`src/rtl/tx_frame_scheduler_pkg.sv`:
```
// rtl/tx_frame_scheduler_pkg.sv - shared state and grant encodings for tx_frame_scheduler
package tx_frame_scheduler_pkg;

    typedef enum logic [1:0] {
        IDLE      = 2'd0,
        SEND      = 2'd1,
        WAIT_ACK  = 2'd2,
        WAIT_DONE = 2'd3
    } state_t;

    localparam logic GNT_A = 1'b0;
    localparam logic GNT_B = 1'b1;

endpackage

```
`src/rtl/tx_frame_scheduler_rr_arbiter2.sv`:
```
// rtl/tx_frame_scheduler_rr_arbiter2.sv - two-requester round-robin arbiter with update enable
module rr_arbiter2
    import tx_frame_scheduler_pkg::*;
(
    input  logic CLK,
    input  logic Reset,
    input  logic req_a,
    input  logic req_b,
    input  logic update_en,
    output logic gnt_valid,
    output logic gnt
);

    // ptr names the requester that wins a tie
    logic ptr_q, ptr_d;

    always_comb begin
        gnt_valid = req_a | req_b;
        if (req_a && req_b) begin
            gnt = ptr_q;
        end else if (req_b) begin
            gnt = GNT_B;
        end else begin
            gnt = GNT_A;
        end
        ptr_d = ptr_q;
        if (update_en && gnt_valid) begin
            ptr_d = ~gnt;
        end
    end

    always_ff @(posedge CLK or negedge Reset) begin
        if (!Reset) begin
            ptr_q <= GNT_A;
        end else begin
            ptr_q <= ptr_d;
        end
    end

endmodule

```
`src/rtl/tx_frame_scheduler.sv`:
```
// rtl/tx_frame_scheduler.sv - arbitrates byte/word sources and sequences bytes into the UART handshake
module tx_frame_scheduler
    import tx_frame_scheduler_pkg::*;
#(
    parameter int DATA_WIDTH  = 8,
    parameter int ACK_TIMEOUT = 8
) (
    input  logic                    CLK,
    input  logic                    Reset,
    input  logic                    a_valid,
    input  logic [DATA_WIDTH-1:0]   a_data,
    output logic                    a_ready,
    input  logic                    b_valid,
    input  logic [2*DATA_WIDTH-1:0] b_data,
    output logic                    b_ready,
    input  logic                    cfg_parity_en,
    input  logic                    cfg_parity_type,
    input  logic                    tx_busy,
    output logic [DATA_WIDTH-1:0]   tx_data,
    output logic                    tx_data_valid,
    output logic                    tx_parity_en,
    output logic                    tx_parity_type,
    output logic                    sched_busy,
    output logic                    err_timeout
);

    localparam int CNT_W = (ACK_TIMEOUT > 2) ? $clog2(ACK_TIMEOUT) : 1;

    state_t                  state_q, state_d;
    logic [CNT_W-1:0]        cnt_q, cnt_d;
    logic [1:0]              bytes_left_q, bytes_left_d;
    logic [DATA_WIDTH-1:0]   tx_data_q, tx_data_d;
    logic [DATA_WIDTH-1:0]   hi_byte_q, hi_byte_d;
    logic                    a_ready_q, a_ready_d;
    logic                    b_ready_q, b_ready_d;
    logic                    tx_data_valid_q, tx_data_valid_d;
    logic                    tx_parity_en_q, tx_parity_en_d;
    logic                    tx_parity_type_q, tx_parity_type_d;
    logic                    sched_busy_q, sched_busy_d;
    logic                    err_timeout_q, err_timeout_d;

    logic gnt_valid;
    logic gnt;

    rr_arbiter2 u_arb (
        .CLK       (CLK),
        .Reset     (Reset),
        .req_a     (a_valid),
        .req_b     (b_valid),
        .update_en (state_q == IDLE),
        .gnt_valid (gnt_valid),
        .gnt       (gnt)
    );

    always_comb begin
        state_d          = state_q;
        cnt_d            = cnt_q;
        bytes_left_d     = bytes_left_q;
        tx_data_d        = tx_data_q;
        hi_byte_d        = hi_byte_q;
        tx_parity_en_d   = tx_parity_en_q;
        tx_parity_type_d = tx_parity_type_q;
        a_ready_d        = 1'b0;
        b_ready_d        = 1'b0;
        tx_data_valid_d  = 1'b0;
        err_timeout_d    = 1'b0;

        case (state_q)
            IDLE: begin
                if (gnt_valid) begin
                    state_d          = SEND;
                    tx_data_valid_d  = 1'b1;
                    tx_parity_en_d   = cfg_parity_en;
                    tx_parity_type_d = cfg_parity_type;
                    if (gnt == GNT_A) begin
                        a_ready_d    = 1'b1;
                        tx_data_d    = a_data;
                        bytes_left_d = 2'd1;
                    end else begin
                        b_ready_d    = 1'b1;
                        tx_data_d    = b_data[DATA_WIDTH-1:0];
                        hi_byte_d    = b_data[2*DATA_WIDTH-1:DATA_WIDTH];
                        bytes_left_d = 2'd2;
                    end
                end
            end
            SEND: begin
                state_d = WAIT_ACK;
                cnt_d   = '0;
            end
            WAIT_ACK: begin
                if (tx_busy) begin
                    state_d = WAIT_DONE;
                end else if (cnt_q == CNT_W'(ACK_TIMEOUT - 2)) begin
                    // the increment would reach ACK_TIMEOUT-1: give up on this frame
                    err_timeout_d = 1'b1;
                    bytes_left_d  = 2'd0;
                    state_d       = IDLE;
                end else begin
                    cnt_d = cnt_q + CNT_W'(1);
                end
            end
            WAIT_DONE: begin
                if (!tx_busy) begin
                    if (bytes_left_q == 2'd2) begin
                        tx_data_d       = hi_byte_q;
                        bytes_left_d    = 2'd1;
                        tx_data_valid_d = 1'b1;
                        state_d         = SEND;
                    end else begin
                        state_d = IDLE;
                    end
                end
            end
            default: state_d = IDLE;
        endcase

        sched_busy_d = (state_d != IDLE);
    end

    always_ff @(posedge CLK or negedge Reset) begin
        if (!Reset) begin
            state_q          <= IDLE;
            cnt_q            <= '0;
            bytes_left_q     <= 2'd0;
            tx_data_q        <= '0;
            hi_byte_q        <= '0;
            a_ready_q        <= 1'b0;
            b_ready_q        <= 1'b0;
            tx_data_valid_q  <= 1'b0;
            tx_parity_en_q   <= 1'b0;
            tx_parity_type_q <= 1'b0;
            sched_busy_q     <= 1'b0;
            err_timeout_q    <= 1'b0;
        end else begin
            state_q          <= state_d;
            cnt_q            <= cnt_d;
            bytes_left_q     <= bytes_left_d;
            tx_data_q        <= tx_data_d;
            hi_byte_q        <= hi_byte_d;
            a_ready_q        <= a_ready_d;
            b_ready_q        <= b_ready_d;
            tx_data_valid_q  <= tx_data_valid_d;
            tx_parity_en_q   <= tx_parity_en_d;
            tx_parity_type_q <= tx_parity_type_d;
            sched_busy_q     <= sched_busy_d;
            err_timeout_q    <= err_timeout_d;
        end
    end

    assign a_ready        = a_ready_q;
    assign b_ready        = b_ready_q;
    assign tx_data        = tx_data_q;
    assign tx_data_valid  = tx_data_valid_q;
    assign tx_parity_en   = tx_parity_en_q;
    assign tx_parity_type = tx_parity_type_q;
    assign sched_busy     = sched_busy_q;
    assign err_timeout    = err_timeout_q;

endmodule

```
`config.mk`:
```
export PLATFORM = asap7
export DESIGN_NAME = tx_frame_scheduler
export DESIGN_NICKNAME = d
export VERILOG_FILES = /design/src/rtl/tx_frame_scheduler_pkg.sv /design/src/rtl/tx_frame_scheduler_rr_arbiter2.sv /design/src/rtl/tx_frame_scheduler.sv
export SDC_FILE = /design/constraint.sdc
export NUM_CORES = 1
export LEC_CHECK = 0
export BUFFER_PORTS_ARGS = -buffer_cell BUFx2_ASAP7_75t_R
export CORE_ASPECT_RATIO = 1.5
export CORE_MARGIN = 0.5
export CORE_UTILIZATION = 38
export CORNER = BC
export DETAILED_ROUTE_END_ITERATION = 6
export GPL_TIMING_DRIVEN = 0
export REMOVE_ABC_BUFFERS = 1
export SLEW_MARGIN = 25
export SYNTH_ARGS = -nofsm -noshare
export SYNTH_HDL_FRONTEND = slang
export SYNTH_SLANG_ARGS = --single-unit
```
`constraint.sdc`:
```
# times in ps, capacitances in fF
create_clock -name CLK -period 162 [get_ports CLK]
set_clock_uncertainty 5 [all_clocks]
set_input_delay 0 -clock CLK [delete_from_list [all_inputs] [get_ports CLK]]
set_output_delay 0 -clock CLK [all_outputs]
set_load 2 [all_outputs]
```
==> results_dict.tcl, run 1 <==
set metrics [dict create \
    final_nets 358 \
    failed_checks "setup timing" \
    maxSlewViolCount 0 \
    wl_m2_um 196 \
    clk_latency_ps 37 \
    worst_pin_slew_ps 104 \
    start_util_pct 39.2 \
    crit_arrival_ps 191 \
    m3_length_um 321 \
    ys_warn_count 1 \
    cp_cell_sequence "OA211x2, AO31x2, BUFx6f, NOR2x2, AO21x1" \
    htree_levels 2 \
    yosysMostFrequentCell "INVx1" \
    synth_top_cell_by_area "DFFASRHQNx1" \
    max_slew_margin_pct 67.6 \
    hp-class "input pin to flop" \
    post_drt_via_cell_ratio 5.36 \
    status "complete, but fails checks" \
    max_stage_delay_ps 51 \
    synth_common_cells "INVx1 (32), DFFASRHQNx1 (31), AO21x1 (23)" \
    drive_gt1_share_pct 49.7 \
    numCtsBuffers 5 \
    crit_family "compound AO/OA/AOI/OAI gates" \
    async_flop_share_pct 100 \
    route.detailed.drc 0 \
    core-area_um2 63.5 \
    fmax_mhz 5830 \
    final.period_utilization_pct 106 \
    cts_buffer_depth 2 \
    r2r_end "tx_data[3]" \
    drtAntennaViolNets 0 \
    cp.required_ps 182 \
    drt_first_pass_iters 3 \
    grt_usage_pct 9.05 \
    cp-end-kind "flop" \
    crit_path_max_fanout 7 \
    criticalPathCategory "flop to flop" \
    die-width_um 7.61 \
    grt_overflow_total 0 \
    port_buffers 45 \
    synth.distinct_cells 28 \
    clkTransAtPathRegs_ps 22 \
    drt-wirelength-per-cell_um 1.43 \
    yosys_register_bits 31 \
    period_needed_ps 172 \
    cts_sinks 31 \
    dr_total_vias 2143 \
    antenna_cells 0 \
    root_buffer "BUFx2" \
    first_global_vias 2131 \
    min_to "hi_byte_q[7]" \
    fin_ws_ps -9.63 \
    grt_pass1_wl_um 946 \
    syn2layout_area_growth_pct 52.9 \
    hold-path-cell-count 5 \
    drtIter0Drc 17 \
    rsz0062_at_grt "yes" \
    p_total_mw 1.66 \
    vdd_ir_drop_max_uv 7410 \
    cap_viol_max_count 0 \
    routabilityCongestion 0.502 \
    synth_area_um2 24.9 \
    netlist_instances 179 \
    min-delay-start "b_data[15]" \
    die-area_um2 83.0 \
    cp_num_buf_inv 1 \
    ios 46 \
    drt_wl_total_um 573 \
    syn_area_per_cell_um2 0.139 \
    power.density_nw_per_um2 43700 \
    p_leak_nw 18.0 \
    synth_flop_cell "DFFASRHQNx1" \
    final-hold-violation-count 0 \
    dieHeight_um 10.9 \
    r2r_cells 5 \
    cts_tree "done" \
    yosysSeqAreaShare_pct 47.2 \
    netlist.area_leader.share_pct 47.2 \
    cp-start-kind "flop" \
    grt_max_degree 32 \
    dr_wl_m4_um 30 \
    synth.top_cells.by_area "DFFASRHQNx1 (47%), AO21x1 (8.1%), NOR2x1 (7.0%), INVx1 (5.6%), AO221x1 (4.7%)" \
    r2r_slack_ps -10 \
    fin_hold_ws_ps 3.51 \
    num_rows 36 \
    crit_path_top_delay_cell "DFFASRHQNx1" \
    r2r-start "state_q[1]" \
    setup_viol 8 \
    post-dp-hpwl_um 331 \
]
## repair_timing
| action | in CTS | in global routing |
|---|---|---|
| hold buffers | 60 | 0 |
| gates cloned | 1 | 0 |
| setup endpoints to repair | 28 | 14 |
| pin swaps | 3 | 2 |
| endpoints found under the hold margin | 55 | 0 |
| gates resized for setup | 4 | 10 |
| setup buffers | 15 | 4 |
## cell families after synthesis
kind of cell           count (synthesis)  share of synthesized area (%)
other                                  1                          0.176
AO/OA/AOI/OAI                         52                           23.6
AND/OR/NAND/NOR                       49                           18.0
buffers and inverters                 46                           11.0
flip-flops                            31                           47.2
## layout by cell type (no fill, tap or decap)
master and count:
DFFASRHQNx1 31, OR5x1 1, INVx5 1, TIEHIx1 31, BUFx3 15, OA22x2 1, AND5x1 1, AND2x2 5
AO31x2 3, OAI21x1 3, INVx1 30, BUFx6f 4, NAND2x1 2, OA211x2 1, BUFx2 112, OR2x2 1
NOR2x1 15, NOR3x2 1, INVx2 1, AND3x1 10, BUFx12 1, AND4x2 1, AO221x1 8, OR3x1 3
AOI211x1 2, NOR2x2 5, AO21x2 1, AO21x1 23, OR4x1 3, NAND2x2 1, AO32x1 2, OA21x2 9
## cell type report
class	instances	area, um2
Clock buffer	8	0.744
Multi-Input combinational cell	102	11.1
Tie cell	31	1.36
Tap cell	72	2.10
Timing Repair Buffer	124	9.55
Sequential cell	31	11.8
Fill cell	400	25.5
Inverter	32	1.47
## power breakdown
part / internal, mW / total (mW) / switching [mW] / leakage (nW)
Sequential: 0.464 / 0.578 / 0.114 / 3.54
Clock: 0.0985 / 0.197 / 0.0981 / 0.533
Combinational: 0.468 / 0.886 / 0.418 / 13.9
Total: 1.03 / 1.66 / 0.630 / 18.0
## metal layers
metal | vias up | share of wire, % | GRT usage (%)
M1 | 862 | - | -
M2 | 1148 | 34 | 17.3
M3 | 101 | 56 | 21.0
M4 | 32 | 5.2 | 1.77
M5 | 0 | 4.2 | 3.51
M6 | 0 | 0 | 0
M7 | - | 0 | 0
## flip-flops by register name (all words and copies together), names as in the netlist
| signal | cells |
|---|---|
| tx_parity_type | 1 |
| sched_busy | 1 |
| b_ready | 1 |
| bytes_left_q | 2 |
| tx_data | 8 |
| err_timeout | 1 |
| cnt_q | 3 |
| hi_byte_q | 8 |
| tx_parity_en | 1 |
| state_q | 2 |
| a_ready | 1 |
| tx_data_valid | 1 |
| u_arb.ptr_q | 1 |
## how the worst max path moves through the flow
stage | startpoint | to | slack [ps] | depth (start not counted)
finish | state_q[1] | tx_data[3] | -10 | 5
global route | state_q[1] | tx_data[0] | -14 | 5
CTS | state_q[1] | tx_data[6] | -7 | 6
detailed placement | state_q[1] | tx_data[0] | -55 | 4
global placement | state_q[1] | tx_data[0] | -55 | 4
floorplan | state_q[1] | tx_data[0] | -39 | 4
## worst min-delay path, delay by kind of cell
family                 cells  cell delay [ps]
buffers and inverters      4               46
AO/OA/AOI/OAI              1               14
## through the flow
| step | TNS, ps | cell area (um2) | std cells | utilization [%] | setup slack (ps) |
|---|---|---|---|---|---|
| floorplan | -513 | 24.8 | 195 | - | -39.4 |
| global placement | -942 | 30.2 | 312 | 47.6 | -55.2 |
| detailed placement | -963 | 30.2 | 312 | 47.6 | -55.4 |
| CTS | -55.4 | 37.2 | 396 | 58.5 | -7.40 |
| global route | -108 | 38.0 | 400 | 59.9 | -14.1 |
| finish | -62.8 | 38.0 | 400 | 59.9 | -9.63 |
Note: power is estimated with default switching activity, not from simulation.
==> inputs of run 2 (changes only) <==
- TNS_END_PERCENT: unset -> 20
==> results_dict.tcl, run 2 (synthesized netlist as in run 1, its figures left out) <==
set metrics [dict create \
    clkTransAtPathRegs_ps 21 \
    fin_ws_ps -8.30 \
    post_drt_via_cell_ratio 5.48 \
    rsz0062_at_grt "yes" \
    port_buffers 45 \
    seq_power_share_pct 35.8 \
    power.density_nw_per_um2 43200 \
    final-hold-violation-count 0 \
    die-area_um2 83.0 \
    criticalPathCategory "flop to flop" \
    p_sw_mw 0.606 \
    final.period_utilization_pct 105 \
    drt-wirelength-per-cell_um 1.42 \
    r2r_slack_ps -8 \
    clk_latency_ps 37 \
    grt_pass1_wl_um 921 \
    drt_wl_total_um 558 \
    cp_cell_sequence "OA211x2, AO31x2, BUFx3, NOR2x1, AO21x1" \
    p_int_mw 0.993 \
    combPwrFrac_pct 51.9 \
    dp_cells 312 \
    root_buffer "BUFx2" \
    drtAntennaViolNets 0 \
    first_global_vias 2134 \
    cp-end-kind "flop" \
    min-delay-start "tx_busy" \
    instances_no_fill 392 \
    cts_sinks 31 \
    start_util_pct 39.2 \
    post-dp-hpwl_um 331 \
    ios 46 \
    routabilityCongestion 0.502 \
    power_frac_clock_pct 12.3 \
    fmax_mhz 5870 \
    drt_first_pass_iters 3 \
    dieHeight_um 10.9 \
    swShare_pct 37.9 \
    final_nets 350 \
    r2r_end "tx_data[4]" \
    min_to "state_q[0]" \
    maxSlewViolCount 0 \
    worst_pin_slew_ps 101 \
    antenna_cells 0 \
    r2r_cells 5 \
    core-area_um2 63.5 \
    hold-path-cell-count 4 \
    cp.required_ps 181 \
    p_total_mw 1.60 \
    grt_usage_pct 8.77 \
    setup_viol 17 \
    htree_levels 2 \
    dr_total_vias 2150 \
    crit_path_top_delay_cell "DFFASRHQNx1" \
    grt_max_degree 32 \
    grt_overflow_total 0 \
    dp_slack_ps -55.4 \
    cp-start-kind "flop" \
    mostFrequentLayoutCells "BUFx2 (110), DFFASRHQNx1 (31), TIEHIx1 (31), INVx1 (30), AO21x1 (23)" \
    route.detailed.drc 0 \
    failed_checks "setup timing" \
    die-width_um 7.61 \
    crit_path_max_fanout 7 \
    layout_commonest_cell "BUFx2" \
    status "complete, but fails checks" \
    max_stage_delay_ps 51 \
    cap_viol_max_count 0 \
    drive_gt1_share_pct 46.9 \
    vdd_ir_drop_max_uv 7700 \
    cts_buffer_depth 2 \
    period_needed_ps 170 \
    max_slew_margin_pct 68.6 \
    crit_arrival_ps 189 \
    numCtsBuffers 5 \
    num_rows 36 \
    drtIter0Drc 15 \
    hp-class "input pin to flop" \
    syn2layout_area_growth_pct 48.8 \
    r2r-start "state_q[1]" \
    fin_hold_ws_ps 2.36 \
    cts_tree "done" \
    p_leak_nw 17.2 \
    fin_setup_tns_ps -102 \
]
[run 2: cell types whose count changed in the layout (fill, tap and decap cells not counted), sizes merged]
cell  before  now
BUF      132  124
[run 2: through the flow]
stage / utilization [%] / instance area [um2]
global route: 58.3 / 37.0
floorplan: - / 24.8
CTS: 57.7 / 36.7
global placement: 47.6 / 30.2
finish: 58.3 / 37.0
detailed placement: 47.6 / 30.2
[run 2: final cells by class]
class / instances / area (um2)
clock buffer: 8 / 0.744
fill: 394 / 26.5
inverter: 32 / 1.47
multi-input combinational: 102 / 10.7
sequential: 31 / 11.8
tap: 72 / 2.10
tie: 31 / 1.36
timing repair buffer: 116 / 8.88
[run 2: what timing repair did]
item                                    4_1_cts  5_1_grt
hold endpoints to repair                     55        0
hold buffers                                 58        0
cloned                                        1        0
endpoints found under the setup margin       28       19
pin swaps                                     7        2
setup buffers                                11        2
resized for setup                             3        6
[run 2: how the worst max path moves through the flow]
stage | slack, ps | depth (start not counted) | endpoint | startpoint
after floorplan | -39 | 4 | tx_data[0] | state_q[1]
after global placement | -55 | 4 | tx_data[0] | state_q[1]
after detailed placement | -55 | 4 | tx_data[0] | state_q[1]
after CTS | -9 | 4 | bytes_left_q[0] | state_q[1]
after global routing | -13 | 5 | tx_data[0] | state_q[1]
final | -8 | 5 | tx_data[4] | state_q[1]
[run 2: critical path: cells and delay by family (launching register included)]
kind,cells,cell delay [ps]
AO/OA/AOI/OAI,3,76
buffers and inverters,1,17
flip-flops,1,51
AND/OR/NAND/NOR,1,6
[run 2: power by group through the flow]
stage | Sequential, mW | Combinational [mW] | Clock [mW]
after floorplan | 0.584 | 0.537 | 0
after global placement | 0.598 | 0.669 | 0
after detailed placement | 0.599 | 0.672 | 0
after CTS | 0.571 | 0.805 | 0.199
after global routing | 0.582 | 0.868 | 0.206
final | 0.573 | 0.831 | 0.196
[run 2: metal layers]
layer | up-vias | GRT usage (%) | wire length (um)
M1 | 847 | - | -
M2 | 1148 | 16.7 | 187
M3 | 122 | 20.7 | 316
M4 | 33 | 1.77 | 36
M5 | 0 | 3.05 | 19
M6 | 0 | 0 | 0
M7 | - | 0 | 0
==> inputs of run 3 (changes only) <==
- clock period: 162 -> 170 ps (I/O delays scaled with it)
==> results_dict.tcl, run 3 (synthesized netlist as in run 1, its figures left out) <==
set metrics [dict create \
    final-hold-violation-count 0 \
    fmax_mhz 5800 \
    clk_latency_ps 36 \
    grt_overflow_total 0 \
    grt_pass1_wl_um 922 \
    hp-class "input pin to flop" \
    failed_checks "setup timing" \
    multiInputGateArea_um2 10.6 \
    numCtsBuffers 5 \
    grt_max_degree 32 \
    start_util_pct 39.2 \
    drt-wirelength-per-cell_um 1.41 \
    htree_levels 2 \
    drtAntennaViolNets 0 \
    mostFrequentLayoutCells "BUFx2 (110), INVx1 (31), DFFASRHQNx1 (31), TIEHIx1 (31), AO21x1 (23)" \
    root_buffer "BUFx2" \
    syn2layout_area_growth_pct 47.4 \
    max_slew_margin_pct 68.4 \
    crit_arrival_ps 190 \
    drt_wl_total_um 551 \
    wl_m2_um 184 \
    port_buffers 45 \
    rsz0062_at_grt "yes" \
    fin_ws_ps -2.53 \
    worst_pin_slew_ps 101 \
    maxSlewViolCount 0 \
    core-area_um2 63.5 \
    route.detailed.drc 0 \
    cts_sinks 31 \
    status "complete, but fails checks" \
    dieHeight_um 10.9 \
    final_nets 348 \
    cp-start-kind "flop" \
    die-width_um 7.61 \
    clkTransAtPathRegs_ps 21 \
    antenna_cells 0 \
    cp_cell_sequence "INVx1, AND2x2, AND3x1, AO21x1" \
    crit_path_max_fanout 15 \
    r2r_slack_ps -3 \
    num_rows 36 \
    drive_gt1_share_pct 45.9 \
    vdd_ir_drop_max_uv 7090 \
    top_layer "M5" \
    cp-end-kind "flop" \
    dp_slack_ps -47.4 \
    cts_buffer_depth 2 \
    power.density_nw_per_um2 41200 \
    p_total_mw 1.51 \
    layout_commonest_cell "BUFx2" \
    cap_viol_max_count 0 \
    m3_length_um 309 \
    drtIter0Drc 16 \
    dr_wl_m4_um 33 \
    setup_viol 6 \
    drt_first_pass_iters 2 \
    criticalPathCategory "flop to flop" \
    die-area_um2 83.0 \
    first_global_vias 2120 \
    grt_usage_pct 8.77 \
    ios 46 \
    cts_tree "done" \
    register_area_um2 11.8 \
    post-dp-hpwl_um 331 \
    routabilityCongestion 0.502 \
    crit_path_top_delay_cell "DFFASRHQNx1" \
    final.period_utilization_pct 101 \
    max_stage_delay_ps 48 \
    p_leak_nw 16.8 \
    post_drt_via_cell_ratio 5.47 \
    fillCellCount 393 \
    period_needed_ps 173 \
    dr_total_vias 2135 \
    cp.required_ps 188 \
]
run 3: changes by cell type in the layout (fill, tap and decap cells not counted), sizes merged:
| cell | delta |
|---|---|
| BUF | -2 |
run 3: metrics by stage:
step	setup TNS (ps)	util, %	hold slack [ps]	area, um2	instances
3_3_place_gp	-728	47.6	9.79	30.2	312
3_5_place_dp	-747	47.6	9.99	30.2	312
5_1_grt	-68.1	57.7	0.605	36.7	390
6_report	-6.91	57.7	1.89	36.7	390
4_1_cts	-1.81	57.7	0.597	36.7	390
2_1_floorplan	-345	-	-21.9	24.8	195
run 3: power breakdown:
group	switching, mW	total, mW	internal, mW	leakage [nW]
registers	0.103	0.545	0.442	3.54
clock network	0.0933	0.187	0.0939	0.533
logic	0.373	0.778	0.404	12.7
total	0.569	1.51	0.940	16.8
run 3: final cells by class:
cell class / count / share of cell area, %
Tap cell: 72 / 5.73
Inverter: 32 / 3.86
Sequential cell: 31 / 32.1
Timing Repair Buffer: 114 / 23.6
Clock buffer: 8 / 2.03
Tie cell: 31 / 3.70
Multi-Input combinational cell: 102 / 29.0
run 3: what timing repair did:
action / 4_1_cts / 5_1_grt
endpoints found under the hold margin: 55 / 0
setup endpoints to repair: 27 / 16
gates resized for setup: 3 / 0
setup buffers: 11 / 0
gates cloned: 1 / 0
pin swaps: 2 / 2
hold buffers: 58 / 0
run 3: critical path: cells and delay by family (launching register included):
| family | cells | cell delay (ps) |
|---|---|---|
| AO/OA/AOI/OAI | 1 | 14 |
| buffers and inverters | 1 | 44 |
| flip-flops | 1 | 48 |
| AND/OR/NAND/NOR | 2 | 46 |
run 3: worst paths after layout:
check,from,end,cells after the start
worst max register to register,state_q[1],cnt_q[0],4
max in group asynchronous,Reset,hi_byte_q[0],4
min in group asynchronous,Reset,cnt_q[2],4
worst min register to register,hi_byte_q[2],hi_byte_q[2],2
worst min-delay path,tx_busy,state_q[0],4
worst max-delay path,state_q[1],cnt_q[0],4
run 3: layer usage:
| metal | vias to the layer above | track usage (%) |
|---|---|---|
| M2 | 1148 | 16.7 |
| M6 | 0 | 0 |
| M1 | 843 | - |
| M5 | 0 | 3.41 |
| M7 | - | 0 |
| M4 | 32 | 1.83 |
| M3 | 112 | 20.3 |
